**config.mk**
```make
export PLATFORM = asap7
export DESIGN_NAME = uart_rx_core_flat
export DESIGN_NICKNAME = d
export VERILOG_FILES = /design/src/rtl/uart_rx_core_if.sv /design/src/rtl/uart_rx_core.sv /design/src/flat_wrapper.sv
export SDC_FILE = /design/constraint.sdc
export NUM_CORES = 1
export LEC_CHECK = 0
export BUFFER_PORTS_ARGS = -buffer_cell BUFx2_ASAP7_75t_R
export CAP_MARGIN = 20
export CORE_MARGIN = 1.2
export CORE_UTILIZATION = 40
export CORNER = BC
export DETAILED_ROUTE_END_ITERATION = 10
export PLACE_DENSITY = 0.63
export RECOVER_POWER = 50
export SLEW_MARGIN = 20
export SYNTH_ARGS = -nofsm -noshare
export SYNTH_HDL_FRONTEND = slang
export SYNTH_SLANG_ARGS = --single-unit
export TNS_END_PERCENT = 5
```
**constraint.sdc**
```tcl
# times in ps, capacitances in fF
create_clock -name clk -period 300 [get_ports clk]
set_input_delay 45 -clock clk [delete_from_list [all_inputs] [get_ports clk]]
set_output_delay 45 -clock clk [all_outputs]
set_load 5 [all_outputs]
```
**src/rtl/uart_rx_core_if.sv**
```systemverilog
// Output bundle of uart_rx_core: delivered word, its one-cycle strobe, error flags and busy.
interface uart_rx_core_if #(
    parameter int DATA_BITS = 8
);
    logic [DATA_BITS-1:0] data;
    logic                 data_valid;
    logic                 frame_err;
    logic                 parity_err;
    logic                 busy;

    modport master (output data, data_valid, frame_err, parity_err, busy);
    modport slave  (input  data, data_valid, frame_err, parity_err, busy);
endinterface

```
**src/rtl/uart_rx_core.sv**
```systemverilog
// UART receive framer: picks one 16x divider output, oversamples rx and delivers one word per frame.
// Optional parity bit between data and stop is compiled in with `define UART_RX_PARITY_EN.
module uart_rx_core #(
    parameter int DATA_BITS  = 8,
    parameter int PARITY_ODD = 0
) (
    input  logic                  clk,
    input  logic                  rst,
    input  logic                  r1200,
    input  logic                  r2400,
    input  logic                  r4800,
    input  logic                  r9600,
    input  logic [1:0]            baud_sel,
    input  logic                  rx,
    uart_rx_core_if.master        rx_if
);
    localparam int BCW = $clog2(DATA_BITS);

    if (DATA_BITS < 5 || DATA_BITS > 8 || PARITY_ODD < 0 || PARITY_ODD > 1) begin : g_bad_param
        $error("uart_rx_core: DATA_BITS must be 5..8 and PARITY_ODD 0 or 1");
    end

    typedef enum logic [2:0] {
        S_IDLE,
        S_START,
        S_DATA,
`ifdef UART_RX_PARITY_EN
        S_PARITY,
`endif
        S_STOP,
        S_BREAK
    } state_e;

    state_e                state_q, state_d;
    logic                  rx_meta_q, rx_s_q;
    logic [1:0]            sel_q, sel_d, mux_sel;
    logic                  mux, mux_q, tick;
    logic [3:0]            cnt_q, cnt_d;
    logic [BCW-1:0]        bitcnt_q, bitcnt_d;
    logic [DATA_BITS-1:0]  shift_q, shift_d;
    logic [DATA_BITS-1:0]  data_q, data_d;
    logic                  data_valid_q, data_valid_d;
    logic                  frame_err_q, frame_err_d;
`ifdef UART_RX_PARITY_EN
    logic                  perr_q, perr_d;
    logic                  parity_err_q, parity_err_d;
`endif

    // The divider is live in IDLE; once a frame starts the captured rate is used.
    always_comb begin
        mux_sel = (state_q == S_IDLE) ? baud_sel : sel_q;
        case (mux_sel)
            2'd0:    mux = r1200;
            2'd1:    mux = r2400;
            2'd2:    mux = r4800;
            default: mux = r9600;
        endcase
        tick = mux & ~mux_q;
    end

    // NOTE: every variable gets a default before the case so no path infers a latch.
    always_comb begin
        state_d      = state_q;
        sel_d        = sel_q;
        cnt_d        = tick ? cnt_q + 4'd1 : cnt_q;
        bitcnt_d     = bitcnt_q;
        shift_d      = shift_q;
        data_d       = data_q;
        data_valid_d = 1'b0;
        frame_err_d  = frame_err_q;
`ifdef UART_RX_PARITY_EN
        perr_d       = perr_q;
        parity_err_d = parity_err_q;
`endif
        case (state_q)
            S_IDLE: begin
                if (!rx_s_q) begin
                    state_d = S_START;
                    sel_d   = baud_sel;
                end
            end
            S_START: begin
                if (tick && cnt_q == 4'd7) state_d = rx_s_q ? S_IDLE : S_DATA;
            end
            S_DATA: begin
                if (tick && cnt_q == 4'd15) begin
                    shift_d  = {rx_s_q, shift_q[DATA_BITS-1:1]};
                    bitcnt_d = bitcnt_q + 1'b1;
                    if (bitcnt_q == BCW'(DATA_BITS - 1)) begin
                        bitcnt_d = '0;
`ifdef UART_RX_PARITY_EN
                        state_d  = S_PARITY;
`else
                        state_d  = S_STOP;
`endif
                    end
                end
            end
`ifdef UART_RX_PARITY_EN
            S_PARITY: begin
                if (tick && cnt_q == 4'd15) begin
                    perr_d  = rx_s_q ^ (^shift_q) ^ 1'(PARITY_ODD);
                    state_d = S_STOP;
                end
            end
`endif
            S_STOP: begin
                if (tick && cnt_q == 4'd15) begin
                    data_d       = shift_q;
                    frame_err_d  = ~rx_s_q;
                    data_valid_d = 1'b1;
`ifdef UART_RX_PARITY_EN
                    parity_err_d = perr_q;
`endif
                    state_d      = rx_s_q ? S_IDLE : S_BREAK;
                end
            end
            S_BREAK: begin
                if (rx_s_q) state_d = S_IDLE;
            end
            default: state_d = S_IDLE;
        endcase
        if (state_d != state_q) cnt_d = '0;
    end

    // NOTE: sequential state uses <= only, so every flop sees pre-edge values of the others.
    always_ff @(posedge clk) begin
        if (rst) begin
            rx_meta_q    <= 1'b1;
            rx_s_q       <= 1'b1;
            state_q      <= S_IDLE;
            sel_q        <= 2'd0;
            mux_q        <= 1'b0;
            cnt_q        <= 4'd0;
            bitcnt_q     <= '0;
            shift_q      <= '0;
            data_q       <= '0;
            data_valid_q <= 1'b0;
            frame_err_q  <= 1'b0;
`ifdef UART_RX_PARITY_EN
            perr_q       <= 1'b0;
            parity_err_q <= 1'b0;
`endif
        end else begin
            rx_meta_q    <= rx;
            rx_s_q       <= rx_meta_q;
            state_q      <= state_d;
            sel_q        <= sel_d;
            mux_q        <= mux;
            cnt_q        <= cnt_d;
            bitcnt_q     <= bitcnt_d;
            shift_q      <= shift_d;
            data_q       <= data_d;
            data_valid_q <= data_valid_d;
            frame_err_q  <= frame_err_d;
`ifdef UART_RX_PARITY_EN
            perr_q       <= perr_d;
            parity_err_q <= parity_err_d;
`endif
        end
    end

    assign rx_if.data       = data_q;
    assign rx_if.data_valid = data_valid_q;
    assign rx_if.frame_err  = frame_err_q;
    assign rx_if.busy       = (state_q != S_IDLE);
`ifdef UART_RX_PARITY_EN
    assign rx_if.parity_err = parity_err_q;
`else
    assign rx_if.parity_err = 1'b0;
`endif
endmodule

```
**src/flat_wrapper.sv**
```systemverilog
// flat-port wrapper written by rule: the top's interface ports become plain ports
module uart_rx_core_flat 
#(
    parameter int DATA_BITS  = 8,
    parameter int PARITY_ODD = 0
)
  (clk, rst, r1200, r2400, r4800, r9600, baud_sel, rx, rx_if_data, rx_if_data_valid, rx_if_frame_err, rx_if_parity_err, rx_if_busy);
  uart_rx_core_if #(.DATA_BITS(DATA_BITS)) rx_if_i ();
  input  logic clk;
  input  logic rst;
  input  logic r1200;
  input  logic r2400;
  input  logic r4800;
  input  logic r9600;
  input  logic [1:0] baud_sel;
  input  logic rx;
  output wire logic [$bits(rx_if_i.data)-1:0] rx_if_data;
  output wire logic [$bits(rx_if_i.data_valid)-1:0] rx_if_data_valid;
  output wire logic [$bits(rx_if_i.frame_err)-1:0] rx_if_frame_err;
  output wire logic [$bits(rx_if_i.parity_err)-1:0] rx_if_parity_err;
  output wire logic [$bits(rx_if_i.busy)-1:0] rx_if_busy;
  assign rx_if_data = rx_if_i.data;
  assign rx_if_data_valid = rx_if_i.data_valid;
  assign rx_if_frame_err = rx_if_i.frame_err;
  assign rx_if_parity_err = rx_if_i.parity_err;
  assign rx_if_busy = rx_if_i.busy;
  uart_rx_core #(.DATA_BITS(DATA_BITS), .PARITY_ODD(PARITY_ODD)) u_core (.clk(clk), .rst(rst), .r1200(r1200), .r2400(r2400), .r4800(r4800), .r9600(r9600), .baud_sel(baud_sel), .rx(rx), .rx_if(rx_if_i));
endmodule
```
==> run summary, run 1 <==
The flow ran to the end, and the final reports show no timing, DRC or antenna violations. The tightest slew margin relative to the limit was 79.2%. Critical path's largest stage delay: 54 ps. The number of remaining DRC errors was 0.

The kind of cell adding the most delay to the critical path was simple AND/OR/NAND/NOR gates. The number of buffers and inverters on the critical path is 1. When the netlist entered floorplanning its net count stood at 192.

The switching portion of total power is 25.7%. The clock passes through at most 2 buffers. The kind of path behind the tightest hold check is in -> reg. After synthesis, flip-flops and latches occupy 41.0% of the total area. The period utilization was 91.9%; the final global-route overflow total was 0. The die span in y came out at 10.1 um. The run gives 0 as the post-cts hold buffer count. The die is 10.1 um wide.

The finished cells cover 26.1 sq um. Counting instances, the worst hold path has a depth of 2. The number of buffers added for setup after CTS is 0, and the critical path arrival is 306 ps. The netlist uses 27 different library cells. The run gives 0.0773 mW as the power dissipated by switching net loads.

The tree is rooted in a BUFx2_ASAP7_75t_R. The endpoint with the worst hold slack was u_core.mux_q. STA classifies the critical path endpoint as a flip-flop. The combined global-route utilization of all metal layers came out at 5.09%. After synthesis, the most frequently instantiated cells are 33 x DFFHQNx1_ASAP7_75t_R, 32 x OA211x2_ASAP7_75t_R, 30 x INVx1_ASAP7_75t_R.

The number of pins with negative max-slew slack in the final report is 0, and the number of buffers inserted by port buffering is 19. The initial cell density of the core is 42.3%, and the total internal power is 0.223 mW. Total number of placement rows: 27.

The run gives 0 as the number of max-cap violations. In this run the biggest area consumer among cell types represents 41.0% of the synthesized area. The worst-path cell with the longest stage delay is DFFHQNx1_ASAP7_75t_R. DFFHQNx1_ASAP7_75t_R takes more of the synthesized area than any other cell. The run gives 23.5 sq um as the synthesized area. The largest net degree at the start of global routing was 29. At the worst endpoint, the required time is 330 ps. The worst IR drop on VDD is 2.14 mV, and the combinational cell fraction of total power is 11.8%. The number of endpoints failing setup at the final stage was 0.

The logs give 3.63 GHz for the achievable frequency and 0 for the final hold violation count. TritonCTS built the clock tree. The signal on the critical path passes through AND3x1 > INVx6 > OA211x2 > OA21x2 > OR3x1 > NOR2x1 > OA211x2. CTS built an H-tree with a depth of 2. Summed over all cells, the static leakage comes to 16.6 nW. The average instance in the mapped netlist occupies 0.128 sq um. The logs give 1630 for the number of vias in the routed layout and 33 for the count of clock tree sinks. The detailed router finished its first iteration with 38 violations. The clock reaches the later pin of the worst-skew pair after 37 ps. Sorting the synthesized cells by area gives the leading types as DFFHQNx1_ASAP7_75t_R 41%, OA211x2_ASAP7_75t_R 16%, NAND2x1_ASAP7_75t_R 6.7%, OR3x1_ASAP7_75t_R 6.3%, INVx1_ASAP7_75t_R 5.6%. 0 antenna diodes ended up in the layout.

The post-route clock skew is 3.39 ps. The via count of the first global-routing pass is 1558. Setup repair after global routing left no endpoint under its margin. The total of flip-flops plus latches after synthesis was 33; the share of cells above drive strength 1 was 40.6%. Compared with the post-synthesis result, the final layout area differs by 11.3%. The run gives 0 as the remaining antenna violation count.

The first global-routing pass estimated 669 um of wire. The CTS buffer count is 5. Among all flip-flop cells after synthesis, the most frequent one is DFFHQNx1_ASAP7_75t_R. After synthesis, the share of flip-flops with an asynchronous set or reset is 0%. Summed over all layers, the routed wires come to 395 um.

The filler cells instantiated in the layout total 303. The origin of the critical flop-to-flop path is u_core.state_q[2]. The most common cell in the synthesized netlist is DFFHQNx1_ASAP7_75t_R.

Dividing the detail-routed wire length by the instance count gives 1.54 um. The congestion estimate from routability-driven global placement came to 0.518. The placed instances occupy a cell area of 25.6 sq um.

The setup slack of the worst register-to-register path came out at 24 ps. The power per standard cell area works out to 11500 nW/um^2. The first TritonRoute pass finished after 3 iterations. Subtracting the final worst setup slack from the clock period gives 276 ps. In this run the most critical hold path is launched from rst.

The core region is 55.5 sq um. For the pin with the worst max-slew slack, the measured transition is 66.7 ps. Of all nets on the critical path, the largest fanout is 11. The clock slew at the register clock pins of the worst setup and hold paths is 23 ps. The tools report the end of the worst register-to-register path as u_core.rx_if.data[7].

The sequential share of power is 57.3%, and the post-synthesis instance total is 183. For the worst flop-to-flop path, the logic depth is 7. The area taken by flip-flops and latches is 9.62 sq um, and the post-DP HPWL is 297 um. The die covers 101 sq um. Summing all multi-input logic gate instances after layout gives 11.2 sq um. In this design, the critical path's most frequently occurring cell is OA211x2_ASAP7_75t_R. The start-to-end type of the worst setup path was reg -> reg. After clock tree synthesis, the repair step resized 0 gates. The net count of the finished layout is 210. The top-level I/O count was 21; the relative contribution of the clock network to total power was 30.9%.

After detailed routing, the number of vias per cell comes to 6.37. The tools report the count of yosys warnings during synthesis as 1. The final sum of negative setup slack was 0 ps.

The worst setup path is launched from a flip-flop.
## how the worst max path moves through the flow
stage | from | end | slack [ps] | cells past startpoint
6_report | u_core.state_q[2] | u_core.rx_if.data[7] | 24 | 7
5_1_grt | u_core.state_q[2] | u_core.rx_if.data[6] | 14 | 7
4_1_cts | u_core.state_q[2] | u_core.rx_if.data[7] | 39 | 7
3_5_place_dp | u_core.state_q[2] | u_core.state_q[2] | 35 | 7
3_3_place_gp | u_core.state_q[2] | u_core.state_q[2] | 39 | 7
2_1_floorplan | u_core.state_q[2] | u_core.cnt_q[2] | 59 | 8
## state kept, by name (all words and copies together), names as in the netlist
register and cells:
u_core.mux_q 1, u_core.shift_q 8, u_core.sel_q 2, u_core.rx_if.data 8, u_core.cnt_q 4, u_core.rx_if.data_valid 1, u_core.rx_meta_q 1, u_core.rx_s_q 1
u_core.rx_if.frame_err 1, u_core.bitcnt_q 3, u_core.state_q 3
## layout make-up
type / instances / area share (%)
flip-flops and latches: 33 / 36.8
multi-input cells: 107 / 42.9
inverters: 31 / 5.47
repair buffers: 22 / 6.25
clock buffers: 7 / 2.12
well taps: 54 / 6.02
clock inverters: 1 / 0.279
tie cells: 1 / 0.167
## through the flow
step	hold WS [ps]	setup WS, ps	power (mW)	std cells	utilization (%)
after floorplan	30.4	59.4	0.209	183	-
after global placement	30.8	39.4	0.214	248	46.2
after detailed placement	30.7	34.5	0.214	248	46.2
after CTS	14.0	38.9	0.302	256	47.3
after global routing	12.7	13.9	0.309	256	47.1
final	14.4	24.2	0.300	256	47.1
## cell usage in the layout (no fill, tap or decap), types with 2 or more instances in the layout
cell	instances
INVx1_ASAP7_75t_R	30
OA21x2_ASAP7_75t_R	5
AOI21x1_ASAP7_75t_R	2
OR3x1_ASAP7_75t_R	17
AND3x1_ASAP7_75t_R	4
OR4x1_ASAP7_75t_R	2
OR5x1_ASAP7_75t_R	3
AND2x2_ASAP7_75t_R	2
BUFx2_ASAP7_75t_R	26
DFFHQNx1_ASAP7_75t_R	33
AO21x1_ASAP7_75t_R	2
OA211x2_ASAP7_75t_R	32
BUFx3_ASAP7_75t_R	2
OAI21x1_ASAP7_75t_R	4
NAND2x1_ASAP7_75t_R	18
NOR2x1_ASAP7_75t_R	3
XNOR2x2_ASAP7_75t_R	3
XOR2x2_ASAP7_75t_R	3
OR2x2_ASAP7_75t_R	4
## cells by family after synthesis
group	synth area share, %
other cells	0.186
xor+xnor	4.10
buf+inv	10.6
compound gates	22.4
flops	41.0
simple gates	21.7
## power groups by stage
stage / clock network [mW] / logic (mW) / registers, mW
after floorplan: 0 / 0.0309 / 0.178
after global placement: 0 / 0.0353 / 0.179
after detailed placement: 0 / 0.0354 / 0.179
after CTS: 0.0941 / 0.0357 / 0.172
after global routing: 0.0998 / 0.0368 / 0.172
final: 0.0929 / 0.0354 / 0.172
## routing by layer
metal  wire (um)  GRT usage, %  share of wire, %  up-vias
M7             0             0                 0        -
M6             0             0                 0        0
M5            17          2.05               4.3        0
M4            34          2.02               8.6       22
M3           181          9.69                46       86
M2           162          11.1                41      864
M1             -             -                 -      658
Power figures use the tool's default switching activity.
==> run 2: changes to the inputs <==
--- a/config.mk
+++ b/config.mk
@@ -10,6 +10,7 @@
 export CORE_MARGIN = 1.2
 export CORE_UTILIZATION = 40
 export CORNER = BC
+export CTS_CLUSTER_SIZE = 12
 export DETAILED_ROUTE_END_ITERATION = 10
 export PLACE_DENSITY = 0.63
 export RECOVER_POWER = 50
==> constraint.sdc (replaced) <==
# times in ps, capacitances in fF
create_clock -name clk -period 300 [get_ports clk]
set_input_delay 60 -clock clk [delete_from_list [all_inputs] [get_ports clk]]
set_output_delay 60 -clock clk [all_outputs]
set_load 5 [all_outputs]
==> run 2 against run 1 <==
  * Clock-buffer cell count is 2 lower
  * Largest cell class unchanged
  * Critical path depth stayed put
  * Critical endpoint is now u_core.state_q[2]
  * Non-clock buffer count stayed put
  * Sequential share of layout area stayed put
  * Global-route usage is 0.19 points lower
  * Highest routed layer unchanged
  * Sequential power hardly changed
  * Clock power is 2.2% higher
==> run summary, run 2 (synthesis gave the netlist of run 1 again) <==
The number of cells traversed by the worst register-to-register path came out at 7. In the routed design, unresolved DRC markers number 0. The flow ran to the end, and the final reports show no timing, DRC or antenna violations. The routed design has 391 um of wire. Prior to clock tree synthesis, the placed netlist has a worst setup slack of 34.7 ps. Between clock sinks in the finished design, the worst skew comes to 4.07 ps.

The worst IR drop on VDD came out at 2.77 mV. The setup slack of the worst register-to-register path came out at 25 ps. Setup violations remaining at the end of the flow were counted as 0. 21 I/O pins were placed. Summing over every cut layer, the via total after detailed routing is 1577. CTS placed an instance of BUFx2_ASAP7_75t_R at the clock tree root. For this run, global-route usage on M4 was measured as 2.70%. After detailed routing, the number of vias per cell comes to 6.16.

Buffers added to address setup during post-CTS repair amount to 0. Detailed-router iteration count before antenna repair: 3. The endpoint with the worst hold slack is u_core.mux_q.

The worst setup path is captured at a flip-flop. The kind of path behind the tightest hold check was in -> reg. The worst pin sits at a relative slew slack of 78.7%. The HPWL after detailed placement is 296 um. The count of clock tree sinks is 33, and the critical path's largest stage delay is 56 ps. The initial DRC count is 31, and the routed wire length per instance is 1.53 um. The repair_antennas step left the layout with diodes totalling 0. The logs give 40 ps for the clock latency at the later pin of the worst-skew pair and 10.4% for the M2 track demand over resource.

The final global-route overflow total was 0. For the finished layout, the period the worst path requires is 275 ps. For the pin with the worst max-slew slack, the measured transition is 68.2 ps. Source of the worst hold timing path: rst.

The initial cell density of the core was 42.3%; the static leakage was 16.6 nW. The worst register-to-register path begins at u_core.state_q[2]. The critical path starts at u_core.state_q[2].

The run gives 334 ps as the critical path required time. In this run, post-CTS repair resized a total of 0 instances. The cell type with the highest occurrence count on the critical path was OA211x2_ASAP7_75t_R.

For the final routed database, the setup TNS stands at 0 ps. Derived from the worst setup path, the maximum achievable clock frequency is 3.64 GHz. Compared with the post-synthesis result, the final layout area differs by 11.3%. The power per standard cell area came out at 11600 nW/um^2. Walking the worst path, the cells encountered are AND3x1 > INVx6 > OA211x2 > OA21x2 > OR3x1 > NOR2x1 > OA211x2.

Once placement completed, the tool counted placed cells totaling 248. Clock tree synthesis inserted a total of 5 buffers. The net count of the finished layout is 210.

In this run the tool buffered the top-level ports with 19 buffer cells. The count of non-filler cells in the finished layout is 256. Among all stages on the critical path, the largest delay is contributed by DFFHQNx1_ASAP7_75t_R. The total power of the final layout is 0.303 mW, and the period utilization is 91.6%. The H-tree generated during clock tree synthesis spans 2 levels. The logs give 0 for the final hold violation count and 27 for the total number of placement rows. The post-route netlist has 40.6% of its cells at a drive strength greater than 1.

The clock passes through at most 2 buffers. In this run, post-CTS hold repair placed 0 buffers. The first global-routing pass estimated 630 um of wire.

Across every metal layer, demand over resource in global routing totals 4.90%. TritonCTS built the clock tree. The library cell used most frequently in the layout, excluding fill and tap cells, is DFFHQNx1_ASAP7_75t_R.

The tools report the kind of start point of the critical path as a flip-flop. Setup repair after global routing left no endpoint under its margin. The tools report the setup slack after layout as 25.2 ps.

The layer flagged by global routing as most heavily used is M2. The region available for standard cell placement spans 55.5 sq um. The top cell types in the final layout, fill and taps aside, are 33 x DFFHQNx1_ASAP7_75t_R, 32 x OA211x2_ASAP7_75t_R, 30 x INVx1_ASAP7_75t_R. The filler cell count was 302; the fraction of M3 tracks used by global routing was 9.16%. The die is 10.1 um wide. At the end of the flow the core is filled with cells to 47.1%. The floorplan step defined a die boundary enclosing 101 sq um.

Across the run, the number of max-cap violations was 0. The tools report the via count of the first global-routing pass as 1486. For the critical path arrival, the log shows 309 ps. In this run the critical register-to-register path is captured at u_core.state_q[2].

Start-to-end type of the worst setup path: reg -> reg. The die span in y was 10.1 um; the worst hold path stage count was 2. For the number of pins with negative max-slew slack in the final report, the log shows 0. Along the worst path, the maximum fanout reaches 11. The congestion estimate from routability-driven global placement came to 0.521. Clock-pin slew was measured on the worst setup and hold paths at 29 ps. Once detail routing completed, the nets flagged for antenna violations numbered 0.

Entering global routing, the biggest net connects 29 pins.
[run 2: cell types whose count changed in the layout (fill, tap and decap cells not counted), sizes merged]
cell and delta:
INV +2, BUF -2
[run 2: layout make-up]
cell class              count  area, sq um  area share [%]
clock buffers               5        0.365            1.39
inverters                  31         1.43            5.47
flip-flops and latches     33         9.62            36.8
tie cells                   1       0.0437           0.167
well taps                  54         1.57            6.02
multi-input cells         107         11.2            42.9
clock inverters             3        0.262            1.00
repair buffers             22         1.63            6.25
[run 2: power by group]
part	leakage [nW]	internal, mW	switching, mW	total [mW]
registers	5.37	0.169	0.00312	0.172
clock network	0.413	0.0295	0.0654	0.0949
logic	10.8	0.0176	0.0179	0.0355
[run 2: routing by layer]
metal  up-vias  wire (um)
M1         658          -
M2         834        161
M3          68        178
M4          17         34
M5           0         16
M6           0          0
M7           -          0
[run 2: metrics by stage]
step                instance area, sq um  hold slack (ps)
global placement                    25.6             30.7
global route                        26.1             26.3
CTS                                 26.3             27.4
detailed placement                  25.6             30.6
finish                              26.1             28.6
floorplan                           23.5             30.4
[run 2: worst max-delay path by stage]
| stage | slack [ps] | to | cells after the start |
|---|---|---|---|
| floorplan | 59 | u_core.cnt_q[2] | 8 |
| detailed placement | 35 | u_core.state_q[2] | 7 |
| global placement | 40 | u_core.state_q[2] | 7 |
| global route | 15 | u_core.state_q[2] | 7 |
| CTS | 39 | u_core.state_q[2] | 7 |
| finish | 25 | u_core.state_q[2] | 7 |
[run 2: worst max-delay path: cells and delay by family, from the launching register on]
family / cells / cell delay (ps)
AOI/OAI and AO/OA: 3 / 80
DFF: 1 / 56
buffers and inverters: 1 / 9
and+or+nand+nor: 3 / 121
==> run 3: changes to the inputs <==
--- a/config.mk
+++ b/config.mk
@@ -7,9 +7,10 @@
 export LEC_CHECK = 0
 export BUFFER_PORTS_ARGS = -buffer_cell BUFx2_ASAP7_75t_R
 export CAP_MARGIN = 20
-export CORE_MARGIN = 1.2
+export CORE_MARGIN = 1
 export CORE_UTILIZATION = 40
 export CORNER = BC
+export CTS_BUF_LIST = BUFx4_ASAP7_75t_R
 export CTS_CLUSTER_SIZE = 12
 export DETAILED_ROUTE_END_ITERATION = 10
 export PLACE_DENSITY = 0.63
==> run 3 against run 2 <==
  * Register-to-register slack about the same
  * Core utilization down 1.4 points
  * Clock power up 12%
  * Setup slack better by 1.2 ps
  * Highest routed layer unchanged
==> run summary, run 3 (synthesis gave the netlist of run 1 again) <==
For the pin with the worst max-slew slack, the measured transition is 67.3 ps. The post-route netlist has 40.6% of its cells at a drive strength greater than 1. For this design, the sink count on the clock tree is 33. The logs give 332 ps for the critical path required time and 33 um for the M4 wire length. The synthesis-to-finish area growth works out to 12.0%. The die span in y was 9.66 um. The library cell used as clock root buffer was BUFx4_ASAP7_75t_R. The element type at the critical path end was a flip-flop. In the layout the commonest cells are 33 x DFFHQNx1_ASAP7_75t_R, 32 x OA211x2_ASAP7_75t_R, 30 x INVx1_ASAP7_75t_R. The top-level I/O count was 21; the maximum fanout along the worst path was 11.

For this design, the CTS-stage hold fixing added 0 buffers. The number of vias in the routed layout came out at 1571. The overall die width was 9.66 um. The startpoint identified for the worst register-to-register timing path is u_core.state_q[2]. The total wire length after detailed routing was 375 um; the number of H-tree branching levels was 2. The kind of start point of the critical path is a flip-flop.

Max-cap violations in this run came to 0. The post-DP HPWL was 271 um. After floorplanning, the core was divided into 28 placement rows.

The run finished with clean final reports. After detailed routing, the number of remaining DRC violations is 0. The count of buffers added on input and output ports is 19.

Post-route minimum period: 274 ps. Gates resized during post-CTS repair numbered 0. The final hold violation count was 0. After filler insertion, the fill cell instance count of the layout stands at 319.

The area enclosed by the die boundary was 93.4 sq um; the number of antenna repair diodes was 0. The first detailed-routing pass took 4 iterations. The end of the worst register-to-register path is u_core.rx_if.data[6]. In this run the standard cell core region covers 57.6 sq um. The setup path with the least slack is of type reg -> reg. After clock tree synthesis, the clock-pin slew on the worst setup and hold paths is 16 ps.

After detailed routing, the average wire length per cell comes to 1.45 um. The critical path arrival is 306 ps. Buffers added to address setup during post-CTS repair amount to 0. IR analysis of the VDD net gives a maximum drop of 2.52 mV. Entering global routing, the biggest net connects 29 pins. In this run the most critical hold path is launched from rst.

For this block, wires on M2 add up to 161 um. After the first detailed-routing iteration, the DRC count stood at 37. Detailed routing placed a total of 165 um of wire on M3.

For the post-route clock skew, the log shows 2.45 ps. Setup repair after global routing left no endpoint under its margin. Static timing analysis puts the maximum clock frequency at 3.65 GHz. Summed over all cells, the static leakage comes to 16.7 nW. Timing analysis after detailed placement gives a worst setup slack of 35.9 ps. The library cell used most frequently in the layout, excluding fill and tap cells, is DFFHQNx1_ASAP7_75t_R. The congestion estimate from routability-driven global placement came to 0.546. The number of clock buffers added by TritonCTS is 5. The tools report the remaining antenna violation count as 0.

In the routed layout, each cell is associated on average with a via count of 6.09. Maximum clock insertion buffer count: 2. For the via count of the first global-routing pass, the log shows 1456.

TritonCTS built the clock tree. The later pin in the worst-skew pair is clocked with a latency of 41 ps. After routing, the total negative slack on setup checks comes to 0 ps. The logs give 620 um for the wire length of the first global-routing pass and 26 ps for the setup slack of the worst register-to-register path. The total power of the final layout came out at 0.315 mW. Summed over all layers, the global routing overflow is 0. Counting tap cells, the placed design contains a total of 250 instances. Across every metal layer, demand over resource in global routing totals 5.32%. The tools report the count of non-filler cells in the finished layout as 258. The initial utilization of the core area, before any placement, comes to 40.8%. The number of endpoints failing setup at the final stage came out at 0. After the last flow step, the layout net total stands at 210. Once routing completed, OpenROAD measured the worst setup slack at 26.3 ps. The kind of path behind the tightest hold check was in -> reg. The tools report the endpoint with the worst hold slack as u_core.mux_q. The tightest slew margin relative to the limit was 79.0%; the number of cells traversed by the worst register-to-register path was 7. Final hold analysis gives a worst-case slack of 29.3 ps. Counting instances, the worst hold path has a depth of 2.

The period utilization was 91.2%; the number of pins with negative max-slew slack in the final report was 0. The power per standard cell area came out at 12000 nW/um^2.
run 3: changes by cell type in the layout (fill, tap and decap cells not counted), sizes merged:
cell,previous run,this run
BUF,27,28
INV,34,33
run 3: how the worst max path moves through the flow:
| stage | cells after the start | to | from | slack [ps] |
|---|---|---|---|---|
| 5_1_grt | 7 | u_core.rx_if.data[4] | u_core.state_q[2] | 16 |
| 3_3_place_gp | 7 | u_core.state_q[2] | u_core.state_q[2] | 37 |
| 4_1_cts | 7 | u_core.rx_if.data[6] | u_core.state_q[2] | 40 |
| 6_report | 7 | u_core.rx_if.data[6] | u_core.state_q[2] | 26 |
| 3_5_place_dp | 7 | u_core.state_q[2] | u_core.state_q[2] | 36 |
| 2_1_floorplan | 8 | u_core.cnt_q[2] | u_core.state_q[2] | 59 |
run 3: critical path: stages, from the launching register on:
cell                  delay (ps)
DFFHQNx1_ASAP7_75t_R          53
AND3x1_ASAP7_75t_R            41
INVx6_ASAP7_75t_R              9
OA211x2_ASAP7_75t_R           28
OA21x2_ASAP7_75t_R            23
OR3x1_ASAP7_75t_R             43
NOR2x1_ASAP7_75t_R            37
OA211x2_ASAP7_75t_R           28
run 3: stage by stage:
stage	instance area, sq um	util, %
after floorplan	23.5	-
after global placement	25.7	44.7
after detailed placement	25.7	44.7
after CTS	26.4	45.9
after global routing	26.3	45.7
final	26.3	45.7
run 3: final cells by class:
type | count | area [sq um] | share of cell area (%)
clock buffer | 6 | 0.612 | 2.33
timing repair buffer | 22 | 1.63 | 6.21
sequential | 33 | 9.62 | 36.6
clock inverter | 2 | 0.117 | 0.443
tap | 56 | 1.63 | 6.21
inverter | 31 | 1.43 | 5.43
multi-input combinational | 107 | 11.2 | 42.6
tie | 1 | 0.0437 | 0.166
run 3: routing by layer:
layer | GRT usage, % | share of wire (%) | vias to the layer above
M1 | - | - | 658
M2 | 13.2 | 43 | 809
M3 | 8.73 | 44 | 82
M4 | 2.36 | 8.8 | 22
M5 | 2.03 | 3.7 | 0
M6 | 0 | 0 | 0
M7 | 0 | 0 | -
run 3: power breakdown:
part	internal (mW)	leakage [nW]	switching, mW
Clock	0.0498	0.522	0.0566
Combinational	0.0176	10.8	0.0177
Sequential	0.170	5.37	0.00311
